===== src/rtl/mwc_exp_table.sv =====
// Expected-store table: DEPTH entries of (address, data), one sync write port, one comb read port.
// Write takes effect on the next edge; the read port has no latency and no backpressure.
module mwc_exp_table #(
    parameter int WIDTH = 32,
    parameter int DEPTH = 8
) (
    input  logic                       clk,
    input  logic                       we,
    input  logic [$clog2(DEPTH)-1:0]   widx,
    input  logic [WIDTH-1:0]           waddr,
    input  logic [WIDTH-1:0]           wdata,
    input  logic [$clog2(DEPTH)-1:0]   ridx,
    output logic [WIDTH-1:0]           raddr,
    output logic [WIDTH-1:0]           rdata
);

    // Deliberately unreset so a loaded table survives a checker reset.
    logic [WIDTH-1:0] addr_mem [DEPTH];
    logic [WIDTH-1:0] data_mem [DEPTH];

    always_ff @(posedge clk) begin
        if (we) begin
            addr_mem[widx] <= waddr;
            data_mem[widx] <= wdata;
        end
    end

    assign raddr = addr_mem[ridx];
    assign rdata = data_mem[ridx];

endmodule


===== config.mk =====
export PLATFORM = asap7
export DESIGN_NAME = mwc_exp_table
export DESIGN_NICKNAME = d
export VERILOG_FILES = /design/src/rtl/mwc_exp_table.sv
export SDC_FILE = /design/constraint.sdc
export NUM_CORES = 1
export LEC_CHECK = 0
export CORE_UTILIZATION = 57
export CORNER = TC
export CTS_CLUSTER_DIAMETER = 5
export DETAILED_ROUTE_END_ITERATION = 7
export DONT_BUFFER_PORTS = 1
export GPL_TIMING_DRIVEN = 0
export PLACE_DENSITY_LB_ADDON = 0.2
export RECOVER_POWER = 100
export SKIP_CTS_REPAIR_TIMING = 1
export SYNTH_ARGS = -nofsm -noshare
export SYNTH_HDL_FRONTEND = slang
export SYNTH_SLANG_ARGS = --single-unit

===== constraint.sdc =====
# times in ps, capacitances in fF
create_clock -name clk -period 260 [get_ports clk]
set_clock_uncertainty 15 [all_clocks]
set_input_delay 52 -clock clk [delete_from_list [all_inputs] [get_ports clk]]
set_output_delay 52 -clock clk [all_outputs]
set_load 2 [all_outputs]

==> impl_metrics.json, run 1 <==
{
  "cts_max_level": 3,
  "die_x_um": 26.0,
  "num_rows": 88,
  "cts_num_sinks": 512,
  "max-vdd-ir-drop_mv": 6.86,
  "syn_inst": 2578,
  "coreArea_sq_um": 570,
  "drt-pass1-iter-count": 6,
  "path_clk_slew_ps": 12,
  "port_buffers": 0,
  "post_syn_area_per_cell_sq_um": 0.127,
  "synth_ff_type": "DFFHQNx1_ASAP7_75t_R",
  "critical_path.startpoint_type": "flop",
  "instances_no_fill": 3396,
  "start_util": 0.577,
  "power_mw": 8.68,
  "period_minus_slack_ps": 322,
  "synth_async_sr_flop_share": 0,
  "route.detailed.drc": 0,
  "power.share.sequential": 0.406,
  "r2r_slack_ps": 93,
  "antenna_cells": 0,
  "cap_viol_max_count": 0,
  "clock_latency_ps": 99,
  "sw_frac_of_total": 0.264,
  "r2r_cells": 5,
  "multi_input_comb_area_sq_um": 150,
  "dpl.hpwl_um": 5240,
  "grt.overflow.total": 0,
  "setup_slack_ps": -62.2,
  "synth_adder_area_share": 0,
  "syn_to_final_growth_pct": 23.1,
  "timing.hold.worst.start": "waddr[1]",
  "global_route_wire_length_before_repair_um": 11100,
  "dominant_combinational_cell_family_by_area_after_synthesis": "simple AND/OR/NAND/NOR gates",
  "post-synth-top-area-cell": "DFFHQNx1_ASAP7_75t_R",
  "synth_simple_gate_area_share": 0.228,
  "synth_area_leaders": "DFFHQNx1_ASAP7_75t_R 45%, NOR2x1_ASAP7_75t_R 14%, AO21x1_ASAP7_75t_R 14%",
  "die-height_um": 26.0,
  "synth_warnings": 1,
  "hold_end": "addr_mem[4][1]$_DFFE_PP_",
  "detailroute.via_count": 25000,
  "max-slew-margin-rel": 0.654,
  "tritoncts": "built",
  "hp-class": "in2reg",
  "post-synth-top-count-cell": "NOR2x1_ASAP7_75t_R",
  "grt_max_degree": 15,
  "ys_seq_area_frac": 0.454,
  "track_usage": 0.130,
  "tcrit_tclk_final": 1.24,
  "clock_tree.root_cell": "BUFx8_ASAP7_75t_R",
  "drive_above_1_share": 0.340,
  "yosys_register_bits": 512,
  "nets_in_the_synthesized_netlist": 2650,
  "clock_path_buffers": 3,
  "crit_arrival_ps": 255,
  "wire_length_per_cell_um": 2.37,
  "final_max_slew_viol_count": 0,
  "p_switching_mw": 2.29,
  "final-hold-violation-count": 0,
  "combPwrFrac": 0.215,
  "synth_compound_area_frac": 0.227,
  "synthDominantCellAreaShare": 0.454,
  "pin_count": 136,
  "violations_in_the_final_reports": "negative setup slack",
  "area.sequential_sq_um": 149,
  "die_area_sq_um": 676,
  "antenna_violating_nets_post_route": 0,
  "critical_path_class": "reg2out",
  "r2r_end": "addr_mem[7][7]$_DFFE_PP_",
  "drt_iter0_markers": 507,
  "viasPerCell": 7.37,
  "routabilityCongestion": 0.571,
  "crit_path_max_fanout": 2,
  "max_clock_freq_mhz": 3100,
  "grt_pass1_vias": 20400,
  "cp-startpoint": "addr_mem[3][31]$_DFFE_PP_",
  "syn_area_sq_um": 329,
  "result_of_the_run": "complete, but fails checks",
  "p_clk_frac": 0.379,
  "route.final.wire_length_um": 8040,
  "internal_power_mw": 6.39,
  "setup_total_negative_slack_ps": -3701,
  "num-fill-cells": 2797,
  "unrepaired_setup_endpoints_after_global_routing": "yes",
  "synthXorXnorAreaFrac": 0,
  "crit-reg2reg-launch": "addr_mem[7][7]$_DFFE_PP_",
  "worstSetupEndpointType": "output pin",
  "static-leakage-power_nw": 351,
  "fin_nets": 3239,
  "worst_slew_pin_slew_ps": 111,
  "placed_cells": 2754,
  "holdPathStages": 4,
  "synth.top_cells.by_count": "515 x NOR2x1_ASAP7_75t_R, 512 x AO21x1_ASAP7_75t_R, 512 x DFFHQNx1_ASAP7_75t_R",
  "synthDistinctLibCells": 15,
  "critical_path_required_ps": 193,
  "finalSetupViolCount": 64,
  "cts-buffers-inserted": 66,
  "powerDensity_nw_per_um2": 21500,
  "whs_ps": 8.37
}
==> critical path, stage by stage (launching register included) <==
cell                  delay (ps)
DFFHQNx1_ASAP7_75t_R          57
NAND2x1_ASAP7_75t_R           12
OA211x2_ASAP7_75t_R           35
OR4x1_ASAP7_75t_R             52
==> logic make-up after synthesis <==
group,count (synthesis)
AND/OR/NAND/NOR,845
AO/OA/AOI/OAI,768
buffers and inverters,453
flip-flops,512
==> cells in the final DEF (no fill, tap or decap), types with 4 or more instances in the layout <==
cell,synthesis,final
NOR2x1_ASAP7_75t_R,515,514
AO21x1_ASAP7_75t_R,512,512
DFFHQNx1_ASAP7_75t_R,512,512
BUFx2_ASAP7_75t_R,108,486
INVx1_ASAP7_75t_R,260,260
NAND2x1_ASAP7_75t_R,256,256
OA211x2_ASAP7_75t_R,256,256
BUFx3_ASAP7_75t_R,53,206
OR4x1_ASAP7_75t_R,64,64
BUFx16f_ASAP7_75t_R,0,58
BUFx12f_ASAP7_75t_R,12,16
BUFx6f_ASAP7_75t_R,10,11
BUFx8_ASAP7_75t_R,0,9
BUFx10_ASAP7_75t_R,0,9
BUFx4f_ASAP7_75t_R,10,9
INVx3_ASAP7_75t_R,0,8
AND4x1_ASAP7_75t_R,6,6
BUFx24_ASAP7_75t_R,0,5
INVx8_ASAP7_75t_R,0,4
INVx5_ASAP7_75t_R,0,4
==> sequential cells by signal, summed over array words and instances (netlist names) <==
| name | flops |
|---|---|
| addr_mem | 256 |
| data_mem | 256 |
==> per-layer routing <==
layer  vias up  global-route usage  share of wire  wire length (um)
M7           -                   0              0                 0
M6           0                   0              0                 0
M5           2              0.0271          0.023               182
M4         197              0.0491           0.13              1020
M3        1706               0.257           0.49              3930
M2       13500               0.300           0.36              2910
M1        9676                   -              -                 -
==> power by group through the flow <==
stage	Clock [mW]	Sequential (mW)	Combinational [mW]
after floorplan	0	3.57	1.25
after global placement	0	3.59	1.35
after detailed placement	0	3.60	1.37
after CTS	3.29	3.55	1.38
after global routing	3.38	3.55	1.95
final	3.29	3.53	1.86
==> through the flow <==
stage	worst slack (ps)	utilization	area [sq um]
after floorplan	-9.12	-	329
after global placement	-58.7	0.587	334
after detailed placement	-57.6	0.587	334
after CTS	-72.9	0.639	364
after global routing	-71.6	0.710	404
final	-62.2	0.710	404
==> worst max-delay path by stage <==
stage | to | slack, ps | depth (start not counted)
floorplan | raddr[20] | -9 | 6
global placement | rdata[1] | -59 | 5
detailed placement | raddr[23] | -58 | 5
CTS | raddr[31] | -73 | 3
global route | raddr[31] | -72 | 3
finish | raddr[31] | -62 | 3
==> final cells by class <==
class / count / area share
Tap cell: 176 / 0.0127
Clock inverter: 26 / 0.0108
Multi-Input combinational cell: 1613 / 0.370
Timing Repair Buffer: 521 / 0.101
Sequential cell: 512 / 0.369
Buffer: 193 / 0.0445
Inverter: 260 / 0.0281
Clock buffer: 95 / 0.0633
No activity file was read; power rests on OpenSTA's default activity.
==> run 2, diff against run 1 <==
--- a/config.mk
+++ b/config.mk
@@ -11,7 +11,7 @@
 export DETAILED_ROUTE_END_ITERATION = 7
 export DONT_BUFFER_PORTS = 1
 export GPL_TIMING_DRIVEN = 0
-export PLACE_DENSITY_LB_ADDON = 0.2
+export PLACE_DENSITY = 0.78
 export RECOVER_POWER = 100
 export SKIP_CTS_REPAIR_TIMING = 1
 export SYNTH_ARGS = -nofsm -noshare
==> run 2 against run 1 <==
Against the previous run: the flow still finishes with violations (negative setup slack); sequential share of layout area hardly changed; cell area hardly changed; setup slack worse by 0.10 ps; sequential power hardly changed; count of clock-buffer cells in the layout is 2 higher; maximum frequency hardly changed; power is 0.81% higher; largest cell class unchanged.
==> impl_metrics.json, run 2 (synthesis gave the netlist of run 1 again) <==
{
  "antenna_cells": 0,
  "largest_registers": "addr_mem: 256 flops, data_mem: 256 flops",
  "cts_num_sinks": 512,
  "critical_path.startpoint_type": "flop",
  "clock_tree.root_cell": "BUFx8_ASAP7_75t_R",
  "die_area_sq_um": 676,
  "final-hold-violation-count": 0,
  "worstSetupEndpointType": "output pin",
  "placed_cells": 2754,
  "setup_slack_ps": -62.4,
  "grt_pass1_vias": 20400,
  "track_usage": 0.130,
  "period_minus_slack_ps": 322,
  "route.detailed.drc": 0,
  "max-vdd-ir-drop_mv": 8.13,
  "worst_slew_pin_slew_ps": 105,
  "powerDensity_nw_per_um2": 21600,
  "dpl_cell_area_sq_um": 334,
  "post-route-cell-area_sq_um": 404,
  "drt-pass1-iter-count": 5,
  "clock_path_buffers": 3,
  "critical_path_class": "reg2out",
  "result_of_the_run": "complete, but fails checks",
  "holdPathStages": 4,
  "crit_path_max_fanout": 2,
  "whs_ps": 4.96,
  "crit_arrival_ps": 255,
  "coreArea_sq_um": 570,
  "detailroute.via_count": 25100,
  "tcrit_tclk_final": 1.24,
  "unrepaired_setup_endpoints_after_global_routing": "yes",
  "final_max_slew_viol_count": 0,
  "viasPerCell": 7.41,
  "route.final.wire_length_um": 8150,
  "global_route.usage.m3": 0.265,
  "r2r_cells": 4,
  "finalSetupViolCount": 64,
  "grt.overflow.total": 0,
  "cap_viol_max_count": 0,
  "die_x_um": 26.0,
  "cts-buffers-inserted": 66,
  "path_clk_slew_ps": 12,
  "antenna_violating_nets_post_route": 0,
  "hp-class": "in2reg",
  "instances_no_fill": 3391,
  "use_m4": 0.0452,
  "cts_max_level": 3,
  "max-slew-margin-rel": 0.673,
  "final_common_cell": "NOR2x1_ASAP7_75t_R",
  "drt_iter0_markers": 520,
  "pin_count": 136,
  "static-leakage-power_nw": 353,
  "global_route_wire_length_before_repair_um": 11100,
  "m2_capacity_usage_during_global_routing": 0.293,
  "grt_max_degree": 15,
  "num_rows": 88,
  "violations_in_the_final_reports": "negative setup slack",
  "routabilityCongestion": 0.578,
  "drive_above_1_share": 0.339,
  "die-height_um": 26.0,
  "port_buffers": 0,
  "syn_to_final_growth_pct": 23.1,
  "clock_latency_ps": 95,
  "gr-max-usage-layer": "M2",
  "fin_nets": 3239,
  "wire_length_per_cell_um": 2.40,
  "start_util": 0.577,
  "dpl.hpwl_um": 5220,
  "max_clock_freq_mhz": 3100,
  "critical_path_required_ps": 193,
  "tritoncts": "built",
  "final_cell_mix": "514 x NOR2x1_ASAP7_75t_R, 512 x AO21x1_ASAP7_75t_R, 512 x DFFHQNx1_ASAP7_75t_R, 485 x BUFx2_ASAP7_75t_R, 260 x INVx1_ASAP7_75t_R"
}
==> run 2: per-stage QoR <==
stage | total power, mW | utilization | setup WS, ps | TNS, ps
2_1_floorplan | 4.82 | - | -9.12 | -562
3_3_place_gp | 4.94 | 0.587 | -58.7 | -3439
3_5_place_dp | 4.97 | 0.587 | -58.4 | -3412
4_1_cts | 8.28 | 0.639 | -70.7 | -4052
5_1_grt | 8.95 | 0.710 | -71.7 | -4065
6_report | 8.75 | 0.710 | -62.4 | -3468
==> run 2: path summary, 6_finish.rpt <==
| check | start | to | slack, ps |
|---|---|---|---|
| setup / recovery | data_mem[6][31]$_DFFE_PP_ | rdata[31] | -62 |
| hold reg to reg | data_mem[5][16]$_DFFE_PP_ | data_mem[5][16]$_DFFE_PP_ | 57 |
| setup reg to reg | addr_mem[7][26]$_DFFE_PP_ | addr_mem[7][26]$_DFFE_PP_ | 107 |
| hold / removal | waddr[5] | addr_mem[1][5]$_DFFE_PP_ | 5 |
==> run 2: area by class of cell <==
| class | instances | area [sq um] |
|---|---|---|
| multi-input combinational | 1613 | 150 |
| clock inverter | 19 | 2.96 |
| clock buffer | 97 | 27.0 |
| sequential | 512 | 149 |
| buffer | 193 | 18.0 |
| inverter | 260 | 11.4 |
| fill | 2640 | 165 |
| tap | 176 | 5.13 |
| timing repair buffer | 521 | 40.9 |
==> run 2: worst max-delay path, cell delays in order (launching register included) <==
cell,delay (ps)
DFFHQNx1_ASAP7_75t_R,58
NAND2x1_ASAP7_75t_R,12
OA211x2_ASAP7_75t_R,37
OR4x1_ASAP7_75t_R,52
==> run 2: where the power goes <==
part / leakage (nW) / switching [mW] / internal [mW] / total, mW
clock network: 44.5 / 1.12 / 2.22 / 3.35
logic: 190 / 0.762 / 1.11 / 1.88
registers: 118 / 0.370 / 3.16 / 3.53
==> run 2: layer usage <==
metal  share of wire  wire length, um
M2              0.35             2820
M6                 0                0
M4              0.13             1070
M7                 0                0
M3              0.50             4080
M5             0.022              179
==> run 3, diff against run 2 <==
--- a/config.mk
+++ b/config.mk
@@ -11,7 +11,7 @@
 export DETAILED_ROUTE_END_ITERATION = 7
 export DONT_BUFFER_PORTS = 1
 export GPL_TIMING_DRIVEN = 0
-export PLACE_DENSITY = 0.78
+export PLACE_DENSITY_LB_ADDON = 0.12
 export RECOVER_POWER = 100
 export SKIP_CTS_REPAIR_TIMING = 1
 export SYNTH_ARGS = -nofsm -noshare
==> run 3 against run 2 <==
Against the previous run: the run still ends with negative setup slack unresolved; sequential power barely moved; first-iteration DRC count is 6.2% lower; power down 1.4%; setup slack got worse by 7.8 ps; combinational power is essentially flat; clock power down 4%; die area unchanged; final cell count is 0.56% higher; critical path type unchanged; largest power group unchanged; highest routed layer is now M6.
==> impl_metrics.json, run 3 (synthesis gave the netlist of run 1 again) <==
{
  "final_cell_mix": "521 x BUFx2_ASAP7_75t_R, 515 x NOR2x1_ASAP7_75t_R, 512 x AO21x1_ASAP7_75t_R, 512 x DFFHQNx1_ASAP7_75t_R, 260 x INVx1_ASAP7_75t_R",
  "kind_of_cell_adding_the_most_delay_to_the_critical_path": "simple AND/OR/NAND/NOR gates",
  "setup_slack_ps": -70.2,
  "clock_tree.root_cell": "BUFx8_ASAP7_75t_R",
  "max-vdd-ir-drop_mv": 9.23,
  "worst_slew_pin_slew_ps": 110,
  "global_route_wire_length_before_repair_um": 11100,
  "route.detailed.drc": 0,
  "period_minus_slack_ps": 330,
  "grt_max_degree": 18,
  "die_area_sq_um": 676,
  "start_util": 0.577,
  "final_max_slew_viol_count": 0,
  "worst_path_largest_cell_delay_ps": 57,
  "route.final.wire_length_um": 8030,
  "critical_path.n_buffers_inverters": 0,
  "placed_cells": 2754,
  "grt_pass1_vias": 20100,
  "path_clk_slew_ps": 13,
  "final_common_cell": "BUFx2_ASAP7_75t_R",
  "dpl.hpwl_um": 5250,
  "crit-reg2reg-launch": "data_mem[6][18]$_DFFE_PP_",
  "critical_path.slowest_cell": "DFFHQNx1_ASAP7_75t_R",
  "crit_arrival_ps": 263,
  "die_x_um": 26.0,
  "power.share.sequential": 0.408,
  "p_switching_mw": 2.32,
  "tcrit_tclk_final": 1.27,
  "num_rows": 88,
  "p_clk_frac": 0.373,
  "antenna_cells": 0,
  "wire_length_per_cell_um": 2.36,
  "r2r_cells": 5,
  "worstSetupEndpointType": "output pin",
  "crit_path_max_fanout": 2,
  "hold_end": "addr_mem[5][7]$_DFFE_PP_",
  "result_of_the_run": "complete, but fails checks",
  "coreArea_sq_um": 570,
  "unrepaired_setup_endpoints_after_global_routing": "yes",
  "largest_registers": "addr_mem: 256 flops, data_mem: 256 flops",
  "drt-pass1-iter-count": 5,
  "finalSetupViolCount": 64,
  "place_ws_ps": -60.7,
  "sw_frac_of_total": 0.269,
  "crit_chain": "NAND2x1 > OA211x2 > OR4x1",
  "critical_path_class": "reg2out",
  "port_buffers": 0,
  "combPwrFrac": 0.219,
  "cts-buffers-inserted": 60,
  "drive_above_1_share": 0.342,
  "timing.hold.worst.start": "waddr[7]",
  "detailroute.via_count": 25100,
  "final-hold-violation-count": 0,
  "critical_path_required_ps": 193,
  "cts_num_sinks": 512,
  "max-slew-margin-rel": 0.657,
  "die-height_um": 26.0,
  "r2r_end": "data_mem[6][18]$_DFFE_PP_",
  "pin_count": 136,
  "routabilityCongestion": 0.577,
  "static-leakage-power_nw": 351,
  "antenna_violating_nets_post_route": 0,
  "instances_no_fill": 3410,
  "track_usage": 0.130,
  "clock_latency_ps": 104,
  "violations_in_the_final_reports": "negative setup slack",
  "powerDensity_nw_per_um2": 21300,
  "viasPerCell": 7.36,
  "cap_viol_max_count": 0,
  "internal_power_mw": 6.31,
  "clock_path_buffers": 3,
  "cts_max_level": 2,
  "fin_nets": 3256,
  "syn_to_final_growth_pct": 23.5,
  "tritoncts": "built",
  "critical_path.startpoint_type": "flop",
  "hp-class": "in2reg",
  "drt_iter0_markers": 488,
  "max_clock_freq_mhz": 3030,
  "r2r_slack_ps": 86,
  "grt.overflow.total": 0,
  "holdPathStages": 4
}
## run 3: changes by cell type in the layout (fill, tap and decap cells not counted), sizes merged
cell,before,now
INV,274,282
BUF,811,814
CKINVDC,5,13
## run 3: how the worst max path moves through the flow
| stage | from | to | depth (start not counted) |
|---|---|---|---|
| after floorplan | ridx[1] | raddr[20] | 6 |
| after global placement | ridx[0] | rdata[7] | 5 |
| after detailed placement | ridx[0] | rdata[7] | 5 |
| after CTS | data_mem[2][31]$_DFFE_PP_ | rdata[31] | 3 |
| after global routing | addr_mem[3][31]$_DFFE_PP_ | raddr[31] | 3 |
| final | data_mem[3][31]$_DFFE_PP_ | rdata[31] | 3 |
## run 3: layout make-up
cell class,count,area [sq um]
fill,2815,164
sequential,512,149
clock buffer,77,23.6
inverter,260,11.4
buffer,193,18.0
tap,176,5.13
timing repair buffer,544,42.3
clock inverter,35,6.58
multi-input combinational,1613,150
## run 3: worst reg2reg max path, stage delays in order, from the launching register on
cell	delay, ps
DFFHQNx1_ASAP7_75t_R	57
BUFx3_ASAP7_75t_R	25
BUFx3_ASAP7_75t_R	18
NOR2x1_ASAP7_75t_R	12
AO21x1_ASAP7_75t_R	19
BUFx2_ASAP7_75t_R	18
## run 3: metrics by stage
| stage | setup TNS [ps] | total power, mW | utilization | hold WS (ps) | area [sq um] |
|---|---|---|---|---|---|
| floorplan | -562 | 4.82 | - | 45.2 | 329 |
| global placement | -3378 | 4.95 | 0.587 | 45.7 | 334 |
| detailed placement | -3472 | 4.97 | 0.587 | 45.9 | 334 |
| CTS | -4609 | 8.15 | 0.640 | -68.6 | 364 |
| global route | -4703 | 8.83 | 0.712 | -0.376 | 406 |
| finish | -4127 | 8.63 | 0.712 | 2.31 | 406 |
## run 3: power by group through the flow
stage	Sequential, mW	Combinational [mW]	Clock, mW
6_report	3.52	1.89	3.22
4_1_cts	3.54	1.38	3.22
2_1_floorplan	3.57	1.25	0
5_1_grt	3.54	1.98	3.31
3_3_place_gp	3.59	1.35	0
3_5_place_dp	3.60	1.37	0
## run 3: per-layer routing
| layer | up-vias | part of all wire | routed length [um] | GRT usage |
|---|---|---|---|---|
| M5 | 2 | 0.023 | 181 | 0.0251 |
| M3 | 1602 | 0.48 | 3880 | 0.258 |
| M1 | 9707 | - | - | - |
| M4 | 190 | 0.12 | 927 | 0.0364 |
| M2 | 13600 | 0.38 | 3030 | 0.314 |
| M7 | - | 0 | 0 | 0 |
| M6 | 0 | 0.0010 | 8 | 0 |
